<file path="config.mk">
export PLATFORM = ihp-sg13g2
export DESIGN_NAME = triumph_wb_arbiter
export DESIGN_NICKNAME = d
export VERILOG_FILES = /design/src/rtl/triumph_wb_arbiter.sv
export SDC_FILE = /design/constraint.sdc
export NUM_CORES = 1
export LEC_CHECK = 0
export BUFFER_PORTS_ARGS = -buffer_cell sg13g2_buf_2
export CAP_MARGIN = 20
export CELL_PAD_IN_SITES_DETAIL_PLACEMENT = 1
export CELL_PAD_IN_SITES_GLOBAL_PLACEMENT = 1
export CORE_UTILIZATION = 30
export CTS_CLUSTER_DIAMETER = 30
export CTS_CLUSTER_SIZE = 5
export DETAILED_ROUTE_END_ITERATION = 16
export MAX_ROUTING_LAYER = Metal4
export PLACE_DENSITY_LB_ADDON = 0.1
export SYNTH_ARGS = -nofsm -noshare
export SYNTH_HDL_FRONTEND = slang
export SYNTH_SLANG_ARGS = --single-unit
</file>
<file path="constraint.sdc">
create_clock -name clk_i -period 1.85 [get_ports clk_i]
set_clock_uncertainty 0.05 [all_clocks]
set_input_delay 0.0925 -clock clk_i [delete_from_list [all_inputs] [get_ports clk_i]]
set_output_delay 0.0925 -clock clk_i [all_outputs]
set_load 0.03 [all_outputs]
</file>
<file path="src/rtl/triumph_wb_arbiter.sv">
// triumph_wb_arbiter
// Shares the single register-file write port between EX results and LSU
// load returns. LSU data always wins because the dcache cannot replay it.
// EX results wait in a small in-order buffer. A starvation counter raises
// lsu_hold_o so the buffer can drain. rs_busy_o lets ID stall on writes
// that are still pending.
//
// Ports
//   clk_i, rstn_i                  clock; asynchronous reset, active-high
//   ex_valid_i/ex_ready_o          EX result handshake
//   ex_rd_addr_i/ex_rd_data_i      EX destination and result
//   lsu_valid_i                    load return this cycle (never stalled)
//   lsu_rd_addr_i/lsu_rd_data_i    load destination and data
//   lsu_hold_o                     LSU must not issue new loads
//   wb_valid_o/wb_addr_o/wb_data_o registered regfile write port
//   wb_src_o                       1 = LSU wrote, 0 = EX wrote (trace)
//   rs1_addr_i/rs2_addr_i          ID source registers
//   rs_busy_o                      a pending write targets rs1 or rs2
//   pend_cnt_o                     EX buffer occupancy
//
// Handshake: an EX result transfers on a rising clock edge where
// ex_valid_i and ex_ready_o are both high. ex_ready_o comes from registered
// state only. Until the result transfers, EX holds ex_valid_i,
// ex_rd_addr_i and ex_rd_data_i stable.
module triumph_wb_arbiter #(
  parameter int DEPTH      = 2,
  parameter int STARVE_MAX = 4
) (
  input  logic                   clk_i,
  input  logic                   rstn_i,
  input  logic                   ex_valid_i,
  output logic                   ex_ready_o,
  input  logic [4:0]             ex_rd_addr_i,
  input  logic [31:0]            ex_rd_data_i,
  input  logic                   lsu_valid_i,
  input  logic [4:0]             lsu_rd_addr_i,
  input  logic [31:0]            lsu_rd_data_i,
  output logic                   lsu_hold_o,
  output logic                   wb_valid_o,
  output logic [4:0]             wb_addr_o,
  output logic [31:0]            wb_data_o,
  output logic                   wb_src_o,
  input  logic [4:0]             rs1_addr_i,
  input  logic [4:0]             rs2_addr_i,
  output logic                   rs_busy_o,
  output logic [$clog2(DEPTH):0] pend_cnt_o
);

  localparam int AW = $clog2(DEPTH);
  localparam int CW = AW + 1;

  logic [4:0]       r_mem_addr [DEPTH];
  logic [31:0]      r_mem_data [DEPTH];
  logic [DEPTH-1:0] r_slot_vld;
  logic [AW-1:0]    r_rd_ptr;
  logic [AW-1:0]    r_wr_ptr;
  logic [CW-1:0]    r_count;
  logic [3:0]       r_starve;
  logic             r_hold;
  logic             r_run;
  logic             r_wb_valid;
  logic [4:0]       r_wb_addr;
  logic [31:0]      r_wb_data;
  logic             r_wb_src;

  logic             w_empty;
  logic             w_ex_ready;
  logic             w_ex_acc;
  logic             w_pop;
  logic             w_byp;
  logic             w_push;
  logic [3:0]       w_starve_next;
  logic             w_sel_valid;
  logic             w_sel_src;
  logic [4:0]       w_sel_addr;
  logic [31:0]      w_sel_data;
  logic             w_busy;

  // r_run keeps ex_ready_o low until the first clock edge after reset.
  assign w_empty    = (r_count == '0);
  assign w_ex_ready = r_run && (r_count < CW'(DEPTH));
  assign w_ex_acc   = ex_valid_i && w_ex_ready;

  // Priority: LSU, then buffer head, then EX bypass when the buffer is empty.
  assign w_pop  = !lsu_valid_i && !w_empty;
  assign w_byp  = !lsu_valid_i && w_empty && w_ex_acc;
  // An accepted write to x0 is dropped here. It never occupies a slot.
  assign w_push = w_ex_acc && (ex_rd_addr_i != 5'd0) && !w_byp;

  always_comb begin
    w_sel_valid = 1'b0;
    w_sel_src   = 1'b0;
    w_sel_addr  = 5'd0;
    w_sel_data  = 32'd0;
    if (lsu_valid_i) begin
      w_sel_valid = 1'b1;
      w_sel_src   = 1'b1;
      w_sel_addr  = lsu_rd_addr_i;
      w_sel_data  = lsu_rd_data_i;
    end else if (!w_empty) begin
      w_sel_valid = 1'b1;
      w_sel_addr  = r_mem_addr[r_rd_ptr];
      w_sel_data  = r_mem_data[r_rd_ptr];
    end else if (w_ex_acc) begin
      w_sel_valid = 1'b1;
      w_sel_addr  = ex_rd_addr_i;
      w_sel_data  = ex_rd_data_i;
    end
  end

  // The count only rises while the LSU keeps winning over buffered work.
  always_comb begin
    w_starve_next = r_starve;
    if (w_pop || w_empty) begin
      w_starve_next = 4'd0;
    end else if (lsu_valid_i && (r_starve < 4'(STARVE_MAX))) begin
      w_starve_next = r_starve + 4'd1;
    end
  end

  // Hazard check covers buffered entries, the write in flight and today's load.
  always_comb begin
    w_busy = 1'b0;
    for (int i = 0; i < DEPTH; i++) begin
      if (r_slot_vld[i] && (r_mem_addr[i] != 5'd0) &&
          ((r_mem_addr[i] == rs1_addr_i) || (r_mem_addr[i] == rs2_addr_i))) begin
        w_busy = 1'b1;
      end
    end
    if (r_wb_valid && (r_wb_addr != 5'd0) &&
        ((r_wb_addr == rs1_addr_i) || (r_wb_addr == rs2_addr_i))) begin
      w_busy = 1'b1;
    end
    if (lsu_valid_i && (lsu_rd_addr_i != 5'd0) &&
        ((lsu_rd_addr_i == rs1_addr_i) || (lsu_rd_addr_i == rs2_addr_i))) begin
      w_busy = 1'b1;
    end
  end

  // Payload storage needs no reset. Slot validity and count decide the meaning.
  always_ff @(posedge clk_i) begin
    if (w_push) begin
      r_mem_addr[r_wr_ptr] <= ex_rd_addr_i;
      r_mem_data[r_wr_ptr] <= ex_rd_data_i;
    end
  end

  always_ff @(posedge clk_i or posedge rstn_i) begin
    if (rstn_i) begin
      r_slot_vld <= '0;
      r_rd_ptr   <= '0;
      r_wr_ptr   <= '0;
      r_count    <= '0;
      r_starve   <= 4'd0;
      r_hold     <= 1'b0;
      r_run      <= 1'b0;
      r_wb_valid <= 1'b0;
      r_wb_addr  <= 5'd0;
      r_wb_data  <= 32'd0;
      r_wb_src   <= 1'b0;
    end else begin
      r_run      <= 1'b1;
      r_wb_valid <= w_sel_valid && (w_sel_addr != 5'd0);
      r_wb_addr  <= w_sel_addr;
      r_wb_data  <= w_sel_data;
      r_wb_src   <= w_sel_src;
      // Pointers wrap naturally because DEPTH is a power of two.
      if (w_push) begin
        r_slot_vld[r_wr_ptr] <= 1'b1;
        r_wr_ptr             <= r_wr_ptr + AW'(1);
      end
      if (w_pop) begin
        r_slot_vld[r_rd_ptr] <= 1'b0;
        r_rd_ptr             <= r_rd_ptr + AW'(1);
      end
      unique case ({w_push, w_pop})
        2'b10:   r_count <= r_count + CW'(1);
        2'b01:   r_count <= r_count - CW'(1);
        default: r_count <= r_count;
      endcase
      r_starve <= w_starve_next;
      r_hold   <= (w_starve_next == 4'(STARVE_MAX));
    end
  end

  assign ex_ready_o = w_ex_ready;
  assign lsu_hold_o = r_hold;
  assign wb_valid_o = r_wb_valid;
  assign wb_addr_o  = r_wb_addr;
  assign wb_data_o  = r_wb_data;
  assign wb_src_o   = r_wb_src;
  assign rs_busy_o  = w_busy;
  assign pend_cnt_o = r_count;

endmodule

</file>
# Yosys cells after proc, flatten, opt, wreduce, memory -nomap -nowiden
# Memories as Yosys holds them, arrays and structs flattened.
# Index checks and enable logic that the tools add are counted.
word_totals:
  regBits: 51
  ramBits: 74
  in_bits: 88
  output_inout_bits: 44
  wordCells: 98
  mem_count: 2
op_classes:
  add_sub_neg: 5
  n_lt_le_gt_ge: 6
  eq_ne: 11
  muxes: 25
  bitwise: 3
  reduce_logical: 35
mem_list:
  columns: ["memory", "depth", "word_bits", "rd", "rd_clocked_by_memory_dff", "write_ports", "line_no", "text"]
  rows:
  - ["r_mem_data", 2, 32, 1, 0, 1, "53", "logic [31:0] r_mem_data [DEPTH];"]
  - ["r_mem_addr", 2, 5, 3, 0, 1, "52", "logic [4:0] r_mem_addr [DEPTH];"]
op_table:
  columns: ["op", "count"]
  rows:
  - ["32-bit 2-to-1 mux", 3]
  - ["5-bit == test", 8]
  - ["5-bit nonzero test", 6]
  - ["1-bit logical AND", 19]
  - ["5-bit 2-to-1 mux", 3]
  - ["1-bit 2-to-1 mux", 12]
  - ["4-bit 2-to-1 mux", 2]
  - ["1-bit logical OR", 5]
  - ["4-bit by 1-bit adder with 4-bit output, second input constant", 1]
  - ["4-bit by 3-bit == test with 1-bit output, second input constant", 1]
  - ["1-bit by 2-bit < comparator with 1-bit output, second input constant", 2]
  - ["4-bit by 3-bit < comparator with 1-bit output, second input constant", 1]
  - ["2-bit 2-to-1 mux", 2]
  - ["2-bit case mux with 2 select lines", 1]
  - ["1-bit logical NOT", 3]
  - ["1-bit adder, second input constant", 2]
  - ["2-bit by 1-bit adder with 2-bit output, second input constant", 1]
  - ["2-bit bitwise AND", 1]
  - ["1-bit demux with 1-bit select", 2]
  - ["2-bit by 1-bit == test with 1-bit output, second input constant", 1]
  - ["2-bit == test, second input constant", 1]
  - ["1-bit >= comparator, second input constant", 2]
  - ["2-bit logical NOT", 1]
  - ["2-bit < comparator, second input constant", 1]
  - ["other kinds (4)", 4]

# Depth between registers and ports, before layout
# Gate-level depths: netlist of run 1.
logic_depth:
  ltp_word: 9
  depth_mapped: 7
  depth_no_buf: 5

# Least setup slack after synthesis of run 1
# No wires, ideal clock.
synth_path:
  kind: "reg2reg"
  from: "register r_count[1] (netlist: pend_cnt_o[1])"
  to: "memory r_mem_data[1][20]"
  setup_ps: 118
  arrival_ps: 1072
  required_time_ps: 1682
  path_slack_ps: 610
  stages_incl_launch_ff: 8
  n_path_buf: 3
  period_less_slack_ps: 1240
  path_cell_list: "dfrbpq_1 buf_4 nand3b_1 nor3_2 nand2_2 buf_8 buf_16 mux2_1"
synth_between:
  elab_chain_cells: 8
  word_cells_on_any_way: 11
  cone_classes: "order compare: 1; mux: 2; reduce/logical: 8"
synth_rtl:
  columns: ["element", "line_no", "text"]
  rows:
  - ["from (decl)", "57", "logic [CW-1:0] r_count;"]
  - ["from (signal assigned)", "177", "2'b10: r_count <= r_count + CW'(1);"]
  - ["from (signal assigned)", "178", "2'b01: r_count <= r_count - CW'(1);"]
  - ["from (signal assigned)", "179", "default: r_count <= r_count;"]
  - ["2-bit < comparator", "81", "assign w_ex_ready = r_run && (r_count < CW'(DEPTH));"]
  - ["1-bit logical AND", "81", null]
  - ["1-bit logical AND", "82", "assign w_ex_acc = ex_valid_i && w_ex_ready;"]
  - ["1-bit logical AND", "86", "assign w_byp = !lsu_valid_i && w_empty && w_ex_acc;"]
  - ["1-bit logical NOT", "88", "assign w_push = w_ex_acc && (ex_rd_addr_i != 5'd0) && !w_byp;"]
  - ["1-bit logical AND (*)", "88", null]
  - ["1-bit 2-to-1 mux (*)", "142", "if (w_push) begin"]
  - ["1-bit 2-to-1 mux (implied by the code) (*)", "144", "r_mem_data[r_wr_ptr] <= ex_rd_data_i;"]
  - ["to (decl)", "53", null]
# Mark *: on every way between the ends. The rest lies on a longest branch, timed or not.

# Worst setup path after layout of run 1
layout_path:
  from: "input lsu_valid_i"
  to: "register r_wb_data[24] (netlist: wb_data_o[24])"
layout_between:
  elab_chain_cells: 1
layout_rtl:
  columns: ["element", "line_no", "text"]
  rows:
  - ["from (decl)", "35", "input logic lsu_valid_i,"]
  - ["32-bit 2-to-1 mux", "95", "if (lsu_valid_i) begin"]
  - ["net w_sel_data[24]", "76", "logic [31:0] w_sel_data;"]
  - ["to (signal assigned)", "165", "r_wb_data <= w_sel_data;"]
  - ["to (decl)", "63", "logic [31:0] r_wb_data;"]
# The timed path passes the listed nets, and every way through them passes these cells.
# A chain may end at the register's enable or synchronous reset.

==> flow_metrics.env, run 1 <==
export IMPL_critical_path_arrival_ps=1840
export IMPL_peakVddDrop_mv=15.58
export IMPL_synth_cells=454
export IMPL_post_route_period_util_pct=88.52
export IMPL_worst_slack_ps=212.4
export IMPL_via_density_per_instance=5.523
export IMPL_timing_critical_path_to_type="register"
export IMPL_postCtsSetupRepairBufs=0
export IMPL_tritoncts="done"
export IMPL_worstSetupStartpointType="input port"
export IMPL_overflow=0
export IMPL_fin_hold_ws_ps=54.02
export IMPL_sw_power_uw=2362
export IMPL_synthesized_area_um2=10280
export IMPL_wl_mm=25.15
export IMPL_synth_compound_gate_area_share_pct=9.098
export IMPL_dieArea_um2=48470
export IMPL_timing_setup_tns_ps=0
export IMPL_final_cells=815
export IMPL_initial_utilization_pct=30.67
export IMPL_routability_congestion_estimate=0.6492
export IMPL_io_pins=132
export IMPL_ys_flop_type="sg13g2_dfrbpq_1"
export IMPL_antenna_violations_before_repair=0
export IMPL_postRouteAntennaNets=0
export IMPL_timing_final_max_slew_violations=0
export IMPL_nNetsFinal=902
export IMPL_area_delta_synth_final_pct=45.38
export IMPL_tapCellCount=0
export IMPL_maxCapViolations=0
export IMPL_fanout_violations=1
export IMPL_finalCriticalPeriod_ps=1638
export IMPL_grt_total_usage_pct=9.587
export IMPL_clock_sinks=125
export IMPL_mostFrequentLayoutCell="sg13g2_buf_2"
export IMPL_route_metal3_wl_mm=12.03
export IMPL_seq_power_share_pct=50.2
export IMPL_maximum_fanout_encountered_on_the_critical_timing_path=8
export IMPL_p_leak_uw=1.224
export IMPL_insertion_delay_of_the_later_clocked_pin_in_the_worst_skew_pair_ps=370
export IMPL_drive_gt1_share_pct=24.91
export IMPL_hold_class="input port to register"
export IMPL_place_inst=679
export IMPL_powerDensity_nw_per_um2=744.7
export IMPL_place_worst_setup_slack_ps=348.6
export IMPL_post_route_drc_count=0
export IMPL_metal4_wl_post_dr_um=154
export IMPL_synth_comb_area_leader="multiplexers"
export IMPL_grt_pass1_vias=5229
export IMPL_detail_route_iter0_violations=148
export IMPL_yosysWarningCount=1
export IMPL_clkPwrFrac_pct=32.0
export IMPL_outcome="finished with violations"
export IMPL_cts_root_buf="sg13g2_buf_8"
export IMPL_timing_critical_path_required_ps=2050
export IMPL_buffer_ports_inserted=131
export IMPL_die_height_um=220.2
export IMPL_criticalPathCategory="input port to register"
export IMPL_n_fill_cell=2194
export IMPL_postSynthRegisterBits=125
export IMPL_highest_signal_layer="Metal4"
export IMPL_cts_clk_slew_worst_paths_ps=20
export IMPL_post_dp_hpwl_mm=18.71
export IMPL_setup_viol=0
export IMPL_intPower_uw=8771
export IMPL_htree_depth=5
export IMPL_placementRows=48
export IMPL_layout_common_cells="142 x sg13g2_buf_2, 125 x sg13g2_dfrbpq_1, 84 x sg13g2_dlygate4sd3_1"
export IMPL_grt_pass1_wl_mm=37.70
export IMPL_relative_slew_slack_pct=88.31
export IMPL_multi_input_area_um2=3738
export IMPL_timing_final_hold_violations=0
export IMPL_core_area_um2=33530
export IMPL_xor_xnor_share_of_the_synthesized_area_pct=6.071
export IMPL_antenna_diode_count=0
export IMPL_vias=4501
export IMPL_rsz_0062_raised_after_global_routing="false"
export IMPL_placedInstanceArea_um2=12030
export IMPL_seqCellArea_um2=6124
export IMPL_die_width_um=220.2
export IMPL_synthDistinctLibCells=30
export IMPL_syn_avg_cell_area_um2=22.65
export IMPL_switching_share_pct=21.21
export IMPL_sequential_to_total_area_share_from_yosys_stat_pct=59.56
export IMPL_violations="fanout limit"
export IMPL_fmaxAchievable_ghz=0.6106
export IMPL_synth_simple_area_share_pct=7.430
export IMPL_first_pass_iters=4
export IMPL_share_comb_of_total_power_pct=17.8
export IMPL_clock_tree_buffer_depth=3
export IMPL_final_area_um2=14950
export IMPL_routed_wire_length_per_instance_um=30.86
export IMPL_wirelength_metal2_mm=12.97
export IMPL_grt_start_max_net_pins=17
export IMPL_muxShareOfSynthArea_pct=13.59
export IMPL_tritoncts_num_buffers=49
export IMPL_worst_pin_slew_ps=293.0
[path summary, 6_finish.rpt]
kind	end	slack, ps	startpoint	depth (start not counted)
worst max register to register	wb_data_o[24]$_DFF_PP0_	210	pend_cnt_o[0]$_DFFE_PP0P_	8
worst min register to register	r_slot_vld[1]$_DFF_PP0_	250	r_slot_vld[1]$_DFF_PP0_	2
worst min-delay path	wb_valid_o$_DFF_PP0_	50	lsu_rd_addr_i[4]	4
min in group asynchronous	wb_data_o[5]$_DFF_PP0_	70	rstn_i	2
max in group asynchronous	wb_data_o[26]$_DFF_PP0_	1150	rstn_i	4
worst max-delay path	wb_data_o[24]$_DFF_PP0_	210	lsu_valid_i	10
[repair_timing]
| item | in CTS | in global routing |
|---|---|---|
| endpoints found under the setup margin | 0 | 5 |
| hold buffers | 84 | 0 |
| hold endpoints to repair | 115 | 0 |
| resized for setup | 0 | 6 |
[synth_stat cells (4+ instances only)]
master           number  area, µm²
sg13g2_a21oi_1        7      63.50
sg13g2_a22oi_1       71      770.3
sg13g2_buf_1         16      116.1
sg13g2_buf_16         4      181.4
sg13g2_dfrbpq_1     125       6124
sg13g2_inv_1          6      32.66
sg13g2_mux2_1        77       1397
sg13g2_nand2_1       43      312.1
sg13g2_nand3_1        6      54.43
sg13g2_nand4_1        4      43.55
sg13g2_nor2_1         8      58.06
sg13g2_nor3_1        10      90.72
sg13g2_o21ai_1        7      63.50
sg13g2_or4_1          4      58.06
sg13g2_xnor2_1       23      333.8
sg13g2_xor2_1        20      290.3
[cell type report]
class / instances / share of cell area (%)
flip-flops and latches: 125 / 40.96
repair buffers: 261 / 20.01
multi-input cells: 296 / 25.00
inverters: 6 / 0.2184
clock inverters: 3 / 0.1092
tie cells: 75 / 3.641
clock buffers: 49 / 10.06
[critical path: stages]
cell                  delay, ps
sg13g2_dlygate4sd3_1        360
sg13g2_buf_2                100
sg13g2_buf_1                160
sg13g2_nor3_1               190
sg13g2_buf_2                200
sg13g2_buf_8                120
sg13g2_buf_2                130
sg13g2_a22oi_1               70
sg13g2_nand2_1               60
sg13g2_dlygate4sd3_1        360
[state kept, by name (all words and copies together), names as in the netlist]
register,cells
r_mem_data,64
wb_valid_o,1
pend_cnt_o,2
r_starve,4
r_run,1
r_rd_ptr,1
r_wr_ptr,1
wb_src_o,1
wb_data_o,32
r_slot_vld,2
wb_addr_o,5
lsu_hold_o,1
r_mem_addr,10
[routing by layer]
layer   up-vias  track usage, %
Metal5        -               -
Metal4        0         0.02719
Metal3       30           12.03
Metal2     2077           16.04
Metal1     2394               -
[cell families after synthesis]
kind of cell,Yosys count
multiplexers,77
buffers and inverters,32
AND/OR/NAND/NOR,88
XOR/XNOR,43
AO/OA/AOI/OAI,88
other,1
flip-flops,125
[metrics by stage]
stage | total power (µW) | util, %
6_report | 11130 | 44.59
5_1_grt | 11580 | 44.59
4_1_cts | 11210 | 44.51
3_5_place_dp | 7450 | 35.89
3_3_place_gp | 7391 | 35.89
2_1_floorplan | 6761 | -
[power by group through the flow]
| stage | sequential (µW) | combinational (µW) | clock, µW |
|---|---|---|---|
| 3_3_place_gp | 5610 | 1790 | 0 |
| 2_1_floorplan | 5650 | 1110 | 0 |
| 5_1_grt | 5680 | 2160 | 3750 |
| 6_report | 5590 | 1980 | 3570 |
| 3_5_place_dp | 5620 | 1830 | 0 |
| 4_1_cts | 5600 | 2000 | 3610 |
Power figures use the tool's default switching activity.
==> run 2, diff against run 1 <==
- CORE_ASPECT_RATIO: default -> 0.6
==> run 2 against run 1 <==
  * The run still ends with fanout limit unresolved
  * Design area increased by 0.44%
  * Sequential cell count is the same
  * Die area up 0.88%
  * Sequential share of layout area fell by 0.18 points
  * Global-route usage is 0.53 points higher
  * Utilization up 0.42 points
  * Final cell count grew 1.2%
  * Clock power up 1%
  * Worst setup slack worse by 14 ps
  * Critical path depth shrank 3
  * Via count rose by 1.8%
  * Critical endpoint is now wb_data_o[15]$_DFF_PP0_
==> flow_metrics.env, run 2 (synthesis gave the netlist of run 1 again) <==
export IMPL_reg2reg_slack_ps=200
export IMPL_rsz_0062_raised_after_global_routing="false"
export IMPL_tritoncts_num_buffers=49
export IMPL_die_height_um=178.4
export IMPL_finalCriticalPeriod_ps=1652
export IMPL_seq_power_share_pct=49.9
export IMPL_nNetsFinal=912
export IMPL_p_leak_uw=1.209
export IMPL_worstSetupPathDepth=7
export IMPL_intPower_uw=8782
export IMPL_antenna_violations_before_repair=0
export IMPL_clkPwrFrac_pct=32.2
export IMPL_placementRows=37
export IMPL_routability_congestion_estimate=0.6272
export IMPL_violations="fanout limit"
export IMPL_worst_pin_slew_ps=290.3
export IMPL_cp_cell_sequence="nand3b_1, nor3_1, buf_2, buf_1, a22oi_1, nand2_1, dlygate4sd3_1"
export IMPL_powerDensity_nw_per_um2=746.4
export IMPL_grt_busiest_layer="Metal2"
export IMPL_grt_pass1_wl_mm=40.22
export IMPL_fmaxAchievable_ghz=0.6055
export IMPL_die_width_um=274.0
export IMPL_r2r_start="pend_cnt_o[1]$_DFFE_PP0P_"
export IMPL_clock_sinks=125
export IMPL_maximum_fanout_encountered_on_the_critical_timing_path=8
export IMPL_maxCapViolations=0
export IMPL_grt_pass1_vias=5387
export IMPL_worst_path_max_delay_cell="sg13g2_dlygate4sd3_1"
export IMPL_tapCellCount=0
export IMPL_timing_critical_path_required_ps=2040
export IMPL_wl_mm=26.61
export IMPL_setup_worst_path_start="pend_cnt_o[1]$_DFFE_PP0P_"
export IMPL_initial_utilization_pct=30.82
export IMPL_largest_register_ffs=64
export IMPL_critical_path_max_stage_delay_ps=370
export IMPL_hold_class="input port to asynchronous set/reset pin"
export IMPL_p_total_uw=11210
export IMPL_first_pass_iters=4
export IMPL_antenna_diode_count=0
export IMPL_largest_register="r_mem_data"
export IMPL_core_area_um2=33370
export IMPL_timing_final_max_slew_violations=0
export IMPL_post_dp_hpwl_mm=20.03
export IMPL_postRouteAntennaNets=0
export IMPL_cts_root_buf="sg13g2_buf_8"
export IMPL_criticalPathCategory="register to register"
export IMPL_dieArea_um2=48890
export IMPL_rr_endpoint="wb_data_o[15]$_DFF_PP0_"
export IMPL_io_pins=132
export IMPL_htree_depth=5
export IMPL_share_comb_of_total_power_pct=18.0
export IMPL_timing_setup_tns_ps=0
export IMPL_grt_use_metal2_pct=17.13
export IMPL_vias=4584
export IMPL_cp_buffers_inverters=3
export IMPL_critical_path_arrival_ps=1840
export IMPL_ff2ff_path_depth=7
export IMPL_overflow=0
export IMPL_grt_total_usage_pct=10.11
export IMPL_drive_gt1_share_pct=23.39
export IMPL_via_density_per_instance=5.556
export IMPL_outcome="finished with violations"
export IMPL_mostFrequentLayoutCell="sg13g2_buf_2"
export IMPL_post_route_drc_count=0
export IMPL_timing_critical_path_to_type="register"
export IMPL_tritoncts="done"
export IMPL_switching_share_pct=21.63
export IMPL_worstSetupStartpointType="register"
export IMPL_area_delta_synth_final_pct=46.01
export IMPL_global_route_usage_metal4_pct=0
export IMPL_critPathCapture="wb_data_o[15]$_DFF_PP0_"
export IMPL_routed_wire_length_per_instance_um=32.26
export IMPL_post_route_period_util_pct=89.27
export IMPL_groute_layer_metal3_usage_pct=12.45
export IMPL_layout_common_cells="140 x sg13g2_buf_2, 125 x sg13g2_dfrbpq_1, 93 x sg13g2_dlygate4sd3_1"
export IMPL_timing_final_hold_violations=0
export IMPL_grt_start_max_net_pins=17
export IMPL_sw_power_uw=2424
export IMPL_n_fill_cell=2152
export IMPL_fanout_violations=1
export IMPL_insertion_delay_of_the_later_clocked_pin_in_the_worst_skew_pair_ps=360
export IMPL_cts_clk_slew_worst_paths_ps=20
export IMPL_buffer_ports_inserted=131
export IMPL_relative_slew_slack_pct=88.42
export IMPL_setup_viol=0
export IMPL_detail_route_iter0_violations=133
export IMPL_clock_tree_buffer_depth=3
export IMPL_critical_path_top_delay_family="buffers and inverters"
export IMPL_peakVddDrop_mv=17.28
-- run 2: cell types whose count changed in the layout (fill, tap and decap cells not counted), moves of 3 or more --
cell                  before  now
sg13g2_buf_4               4    1
sg13g2_dlygate4sd3_1      84   93
sg13g2_buf_8              36   33
sg13g2_buf_1              28   37
-- run 2: worst reg2reg max path, stage by stage, from the launching register on --
cell and delay, ps:
sg13g2_dfrbpq_1 240, sg13g2_nand3b_1 180, sg13g2_nor3_1 180, sg13g2_buf_2 180, sg13g2_buf_1 180, sg13g2_a22oi_1 110, sg13g2_nand2_1 50, sg13g2_dlygate4sd3_1 370
-- run 2: per-stage QoR --
step                      setup slack [ps]  hold slack [ps]  cells  util (%)  area [µm²]
after floorplan                      607.3            74.73    528         -       10820
after global placement               337.8            235.5    680     35.87       11970
after detailed placement             302.3            240.4    680     35.87       11970
after CTS                            64.53            128.0    825     44.98       15010
after global routing                 42.57            141.5    825     45.01       15020
final                                198.5            137.6    825     45.01       15020
-- run 2: how the worst min path moves through the flow --
stage | startpoint | to | slack, ps | cells after the start
after floorplan | lsu_valid_i | wb_src_o$_DFF_PP0_ | 70 | 0
after detailed placement | r_wr_ptr$_DFFE_PP0P_ | r_wr_ptr$_DFFE_PP0P_ | 240 | 1
after global routing | rstn_i | wb_data_o[30]$_DFF_PP0_ | 140 | 2
after global placement | r_wr_ptr$_DFFE_PP0P_ | r_wr_ptr$_DFFE_PP0P_ | 240 | 1
final | rstn_i | wb_data_o[30]$_DFF_PP0_ | 140 | 2
after CTS | rstn_i | wb_data_o[30]$_DFF_PP0_ | 130 | 2
-- run 2: cell type report --
cell class	count	area, µm²	share of cell area (%)
Clock buffer	49	1504	10.02
Clock inverter	3	16.33	0.1087
Tie cell	75	544.3	3.625
Timing Repair Buffer	271	3072	20.46
Multi-Input combinational cell	296	3723	24.79
Inverter	6	32.66	0.2175
Sequential cell	125	6124	40.78
-- run 2: power by group through the flow --
stage	sequential, µW	clock (µW)	combinational, µW
after global placement	5610	0	1770
after detailed placement	5620	0	1810
after floorplan	5650	0	1110
after global routing	5690	3780	2200
final	5590	3610	2010
after CTS	5600	3630	2030
-- run 2: layer usage --
| layer | vias to the layer above | wire length (µm) |
|---|---|---|
| Metal1 | 2417 | - |
| Metal2 | 2135 | 13960 |
| Metal3 | 32 | 12520 |
| Metal4 | 0 | 133 |
| Metal5 | - | 0 |
-- run 2: timing repair --
item	in CTS	in global routing
resized for setup	0	4
endpoints found under the hold margin	114	0
setup endpoints to repair	0	12
hold buffers	93	0
setup buffers	0	0
==> run 3, diff against run 2 <==
- ABC_AREA: default -> 1
==> run 3 against run 2 <==
  * The run still ends with fanout limit unresolved
  * Design area up 1.4%
  * Largest cell class unchanged
  * Routed wire length up 4.8%
  * Maximum frequency down 3.1%
  * Largest power group unchanged
==> flow_metrics.env, run 3 <==
export IMPL_outcome="finished with violations"
export IMPL_violations="fanout limit"
export IMPL_die_width_um=278.6
export IMPL_multi_input_area_um2=3707
export IMPL_cts_root_buf="sg13g2_buf_8"
export IMPL_insertion_delay_of_the_later_clocked_pin_in_the_worst_skew_pair_ps=360
export IMPL_first_pass_iters=4
export IMPL_fmaxAchievable_ghz=0.5869
export IMPL_xor_xnor_share_of_the_synthesized_area_pct=4.484
export IMPL_postCtsSetupRepairBufs=0
export IMPL_routed_wire_length_per_instance_um=27.99
export IMPL_synthTopCellsByCount="148 x sg13g2_nand2_1, 125 x sg13g2_dfrbpq_1, 80 x sg13g2_o21ai_1"
export IMPL_place_inst=863
export IMPL_powerDensity_nw_per_um2=747.0
export IMPL_setup_viol=0
export IMPL_postRouteAntennaNets=0
export IMPL_tritoncts="done"
export IMPL_post_route_period_util_pct=92.11
export IMPL_antenna_diode_count=0
export IMPL_nNetsFinal=1083
export IMPL_maxCapViolations=0
export IMPL_largest_register="r_mem_data"
export IMPL_cts_clk_slew_worst_paths_ps=20
export IMPL_p_leak_uw=1.256
export IMPL_clock_tree_buffer_depth=3
export IMPL_timing_critical_path_to_type="register"
export IMPL_htree_depth=5
export IMPL_finalCriticalPeriod_ps=1704
export IMPL_syn_avg_cell_area_um2=16.88
export IMPL_timing_final_hold_violations=0
export IMPL_fanout_violations=1
export IMPL_initial_utilization_pct=30.57
export IMPL_place_worst_setup_slack_ps=377.4
export IMPL_seqCellArea_um2=6124
export IMPL_core_area_um2=34960
export IMPL_critical_path_arrival_ps=1900
export IMPL_antenna_violations_before_repair=0
export IMPL_worst_pin_slew_ps=271.1
export IMPL_drive_gt1_share_pct=20.18
export IMPL_hold_class="input port to register"
export IMPL_overflow=0
export IMPL_timing_final_max_slew_violations=0
export IMPL_post_dp_hpwl_mm=21.23
export IMPL_p_total_uw=11380
export IMPL_finish_utilization_pct=43.58
export IMPL_sequential_to_total_area_share_from_yosys_stat_pct=57.32
export IMPL_via_density_per_instance=5.384
export IMPL_synthDistinctLibCells=27
export IMPL_final_cells=996
export IMPL_synth_most_common_cell="sg13g2_nand2_1"
export IMPL_die_height_um=181.2
export IMPL_tapCellCount=0
export IMPL_clock_sinks=125
export IMPL_largest_register_ffs=64
export IMPL_buffer_ports_inserted=131
export IMPL_worstSetupStartpointType="input port"
export IMPL_synth_simple_area_share_pct=15.90
export IMPL_synth_top_cell_by_area="sg13g2_dfrbpq_1"
export IMPL_post_route_drc_count=0
export IMPL_postSynthRegisterBits=125
export IMPL_routability_congestion_estimate=0.6033
export IMPL_dieArea_um2=50490
export IMPL_timing_critical_path_required_ps=2040
export IMPL_worst_slack_ps=146.1
export IMPL_ys_flop_type="sg13g2_dfrbpq_1"
export IMPL_grt_pass1_vias=6101
export IMPL_n_fill_cell=2405
export IMPL_post_synth_top_area_fraction_pct=57.32
export IMPL_wl_mm=27.88
export IMPL_synth_top_cells_by_area="sg13g2_dfrbpq_1 57%, sg13g2_nand2_1 10%, sg13g2_a22oi_1 6.9%"
export IMPL_rsz_0062_raised_after_global_routing="false"
export IMPL_timing_setup_tns_ps=0
export IMPL_grt_total_usage_pct=10.20
export IMPL_synth_comb_area_leader="simple AND/OR/NAND/NOR gates"
export IMPL_synthesized_area_um2=10690
export IMPL_detail_route_iter0_violations=204
export IMPL_grt_start_max_net_pins=17
export IMPL_mostFrequentLayoutCell="sg13g2_nand2_1"
export IMPL_criticalPathCategory="input port to register"
export IMPL_synth_compound_gate_area_share_pct=14.29
export IMPL_muxShareOfSynthArea_pct=0
export IMPL_tritoncts_num_buffers=49
export IMPL_layout_common_cells="148 x sg13g2_nand2_1, 139 x sg13g2_buf_2, 125 x sg13g2_dfrbpq_1"
export IMPL_vias=5362
export IMPL_maximum_fanout_encountered_on_the_critical_timing_path=8
export IMPL_yosysWarningCount=1
export IMPL_io_pins=132
export IMPL_peakVddDrop_mv=6.158
export IMPL_relative_slew_slack_pct=89.19
export IMPL_placementRows=38
export IMPL_grt_pass1_wl_mm=43.31
export IMPL_synth_cells=633
export IMPL_area_delta_synth_final_pct=42.57
==> run 3: changes by cell type in the layout (fill, tap and decap cells not counted), sizes merged, moves of 4 or more <==
cell	previous run	this run
nand2	44	151
mux2	77	0
o21ai	7	80
inv	9	66
nor2	8	31
buf	227	242
dlygate4sd3	93	81
xor2	20	12
nor2b	3	10
nand3	6	12
nor3	11	5
or4	4	0
==> run 3: stage by stage <==
stage               hold slack (ps)  area, µm²
finish                        39.23      15230
global route                  21.11      15230
CTS                           11.33      15230
detailed placement            231.6      12390
global placement              228.6      12390
floorplan                     74.73      11220
==> run 3: cell families (layout without fill, tap and decap cells) <==
logic type | after synthesis | after routing
compound gates | 155 | 155
xor+xnor | 33 | 33
buf+inv | 100 | 389
flops | 125 | 125
other cells | 1 | 75
simple gates | 219 | 219
==> run 3: layout make-up <==
| type | instances | share of cell area, % |
|---|---|---|
| flip-flops and latches | 125 | 40.20 |
| multi-input cells | 407 | 24.33 |
| repair buffers | 274 | 19.63 |
| clock buffers | 49 | 9.874 |
| tie cells | 75 | 3.573 |
| inverters | 63 | 2.287 |
| clock inverters | 3 | 0.1072 |
==> run 3: worst paths after layout <==
| kind | from | endpoint | slack [ps] | depth (start not counted) |
|---|---|---|---|---|
| worst max-delay path | lsu_valid_i | wb_data_o[17]$_DFF_PP0_ | 150 | 11 |
| worst min-delay path | lsu_rd_addr_i[4] | wb_addr_o[4]$_DFF_PP0_ | 40 | 3 |
| worst max register to register | pend_cnt_o[1]$_DFFE_PP0P_ | wb_data_o[17]$_DFF_PP0_ | 200 | 9 |
| worst min register to register | r_mem_data[1][19]$_DFFE_PP_ | r_mem_data[1][19]$_DFFE_PP_ | 240 | 2 |
| max in group asynchronous | rstn_i | wb_data_o[25]$_DFF_PP0_ | 830 | 5 |
| min in group asynchronous | rstn_i | wb_data_o[0]$_DFF_PP0_ | 360 | 3 |
==> run 3: timing repair <==
| item | in CTS | in global routing |
|---|---|---|
| endpoints found under the hold margin | 118 | 0 |
| resized for setup | 0 | 3 |
| hold buffers | 81 | 0 |
| endpoints found under the setup margin | 0 | 9 |
==> run 3: power by group <==
part           switching [µW]  internal, µW
combinational            1240           971
sequential                455          5120
clock                    1040          2560
==> run 3: critical path: stages <==
cell and delay (ps):
sg13g2_dlygate4sd3_1 360, sg13g2_buf_2 90, sg13g2_buf_1 150, sg13g2_nor2_2 130, sg13g2_nand2_1 110, sg13g2_inv_2 90
sg13g2_buf_2 150, sg13g2_buf_1 210, sg13g2_a22oi_1 90, sg13g2_nand2_1 60, sg13g2_dlygate4sd3_1 370
==> run 3: per-layer routing <==
layer	wire [µm]	part of all wire [%]	vias to the layer above	track usage [%]
Metal3	13350	48	42	13.07
Metal2	14400	52	2476	16.80
Metal1	-	-	2844	-
Metal5	0	0	-	-
Metal4	136	0.49	0	0
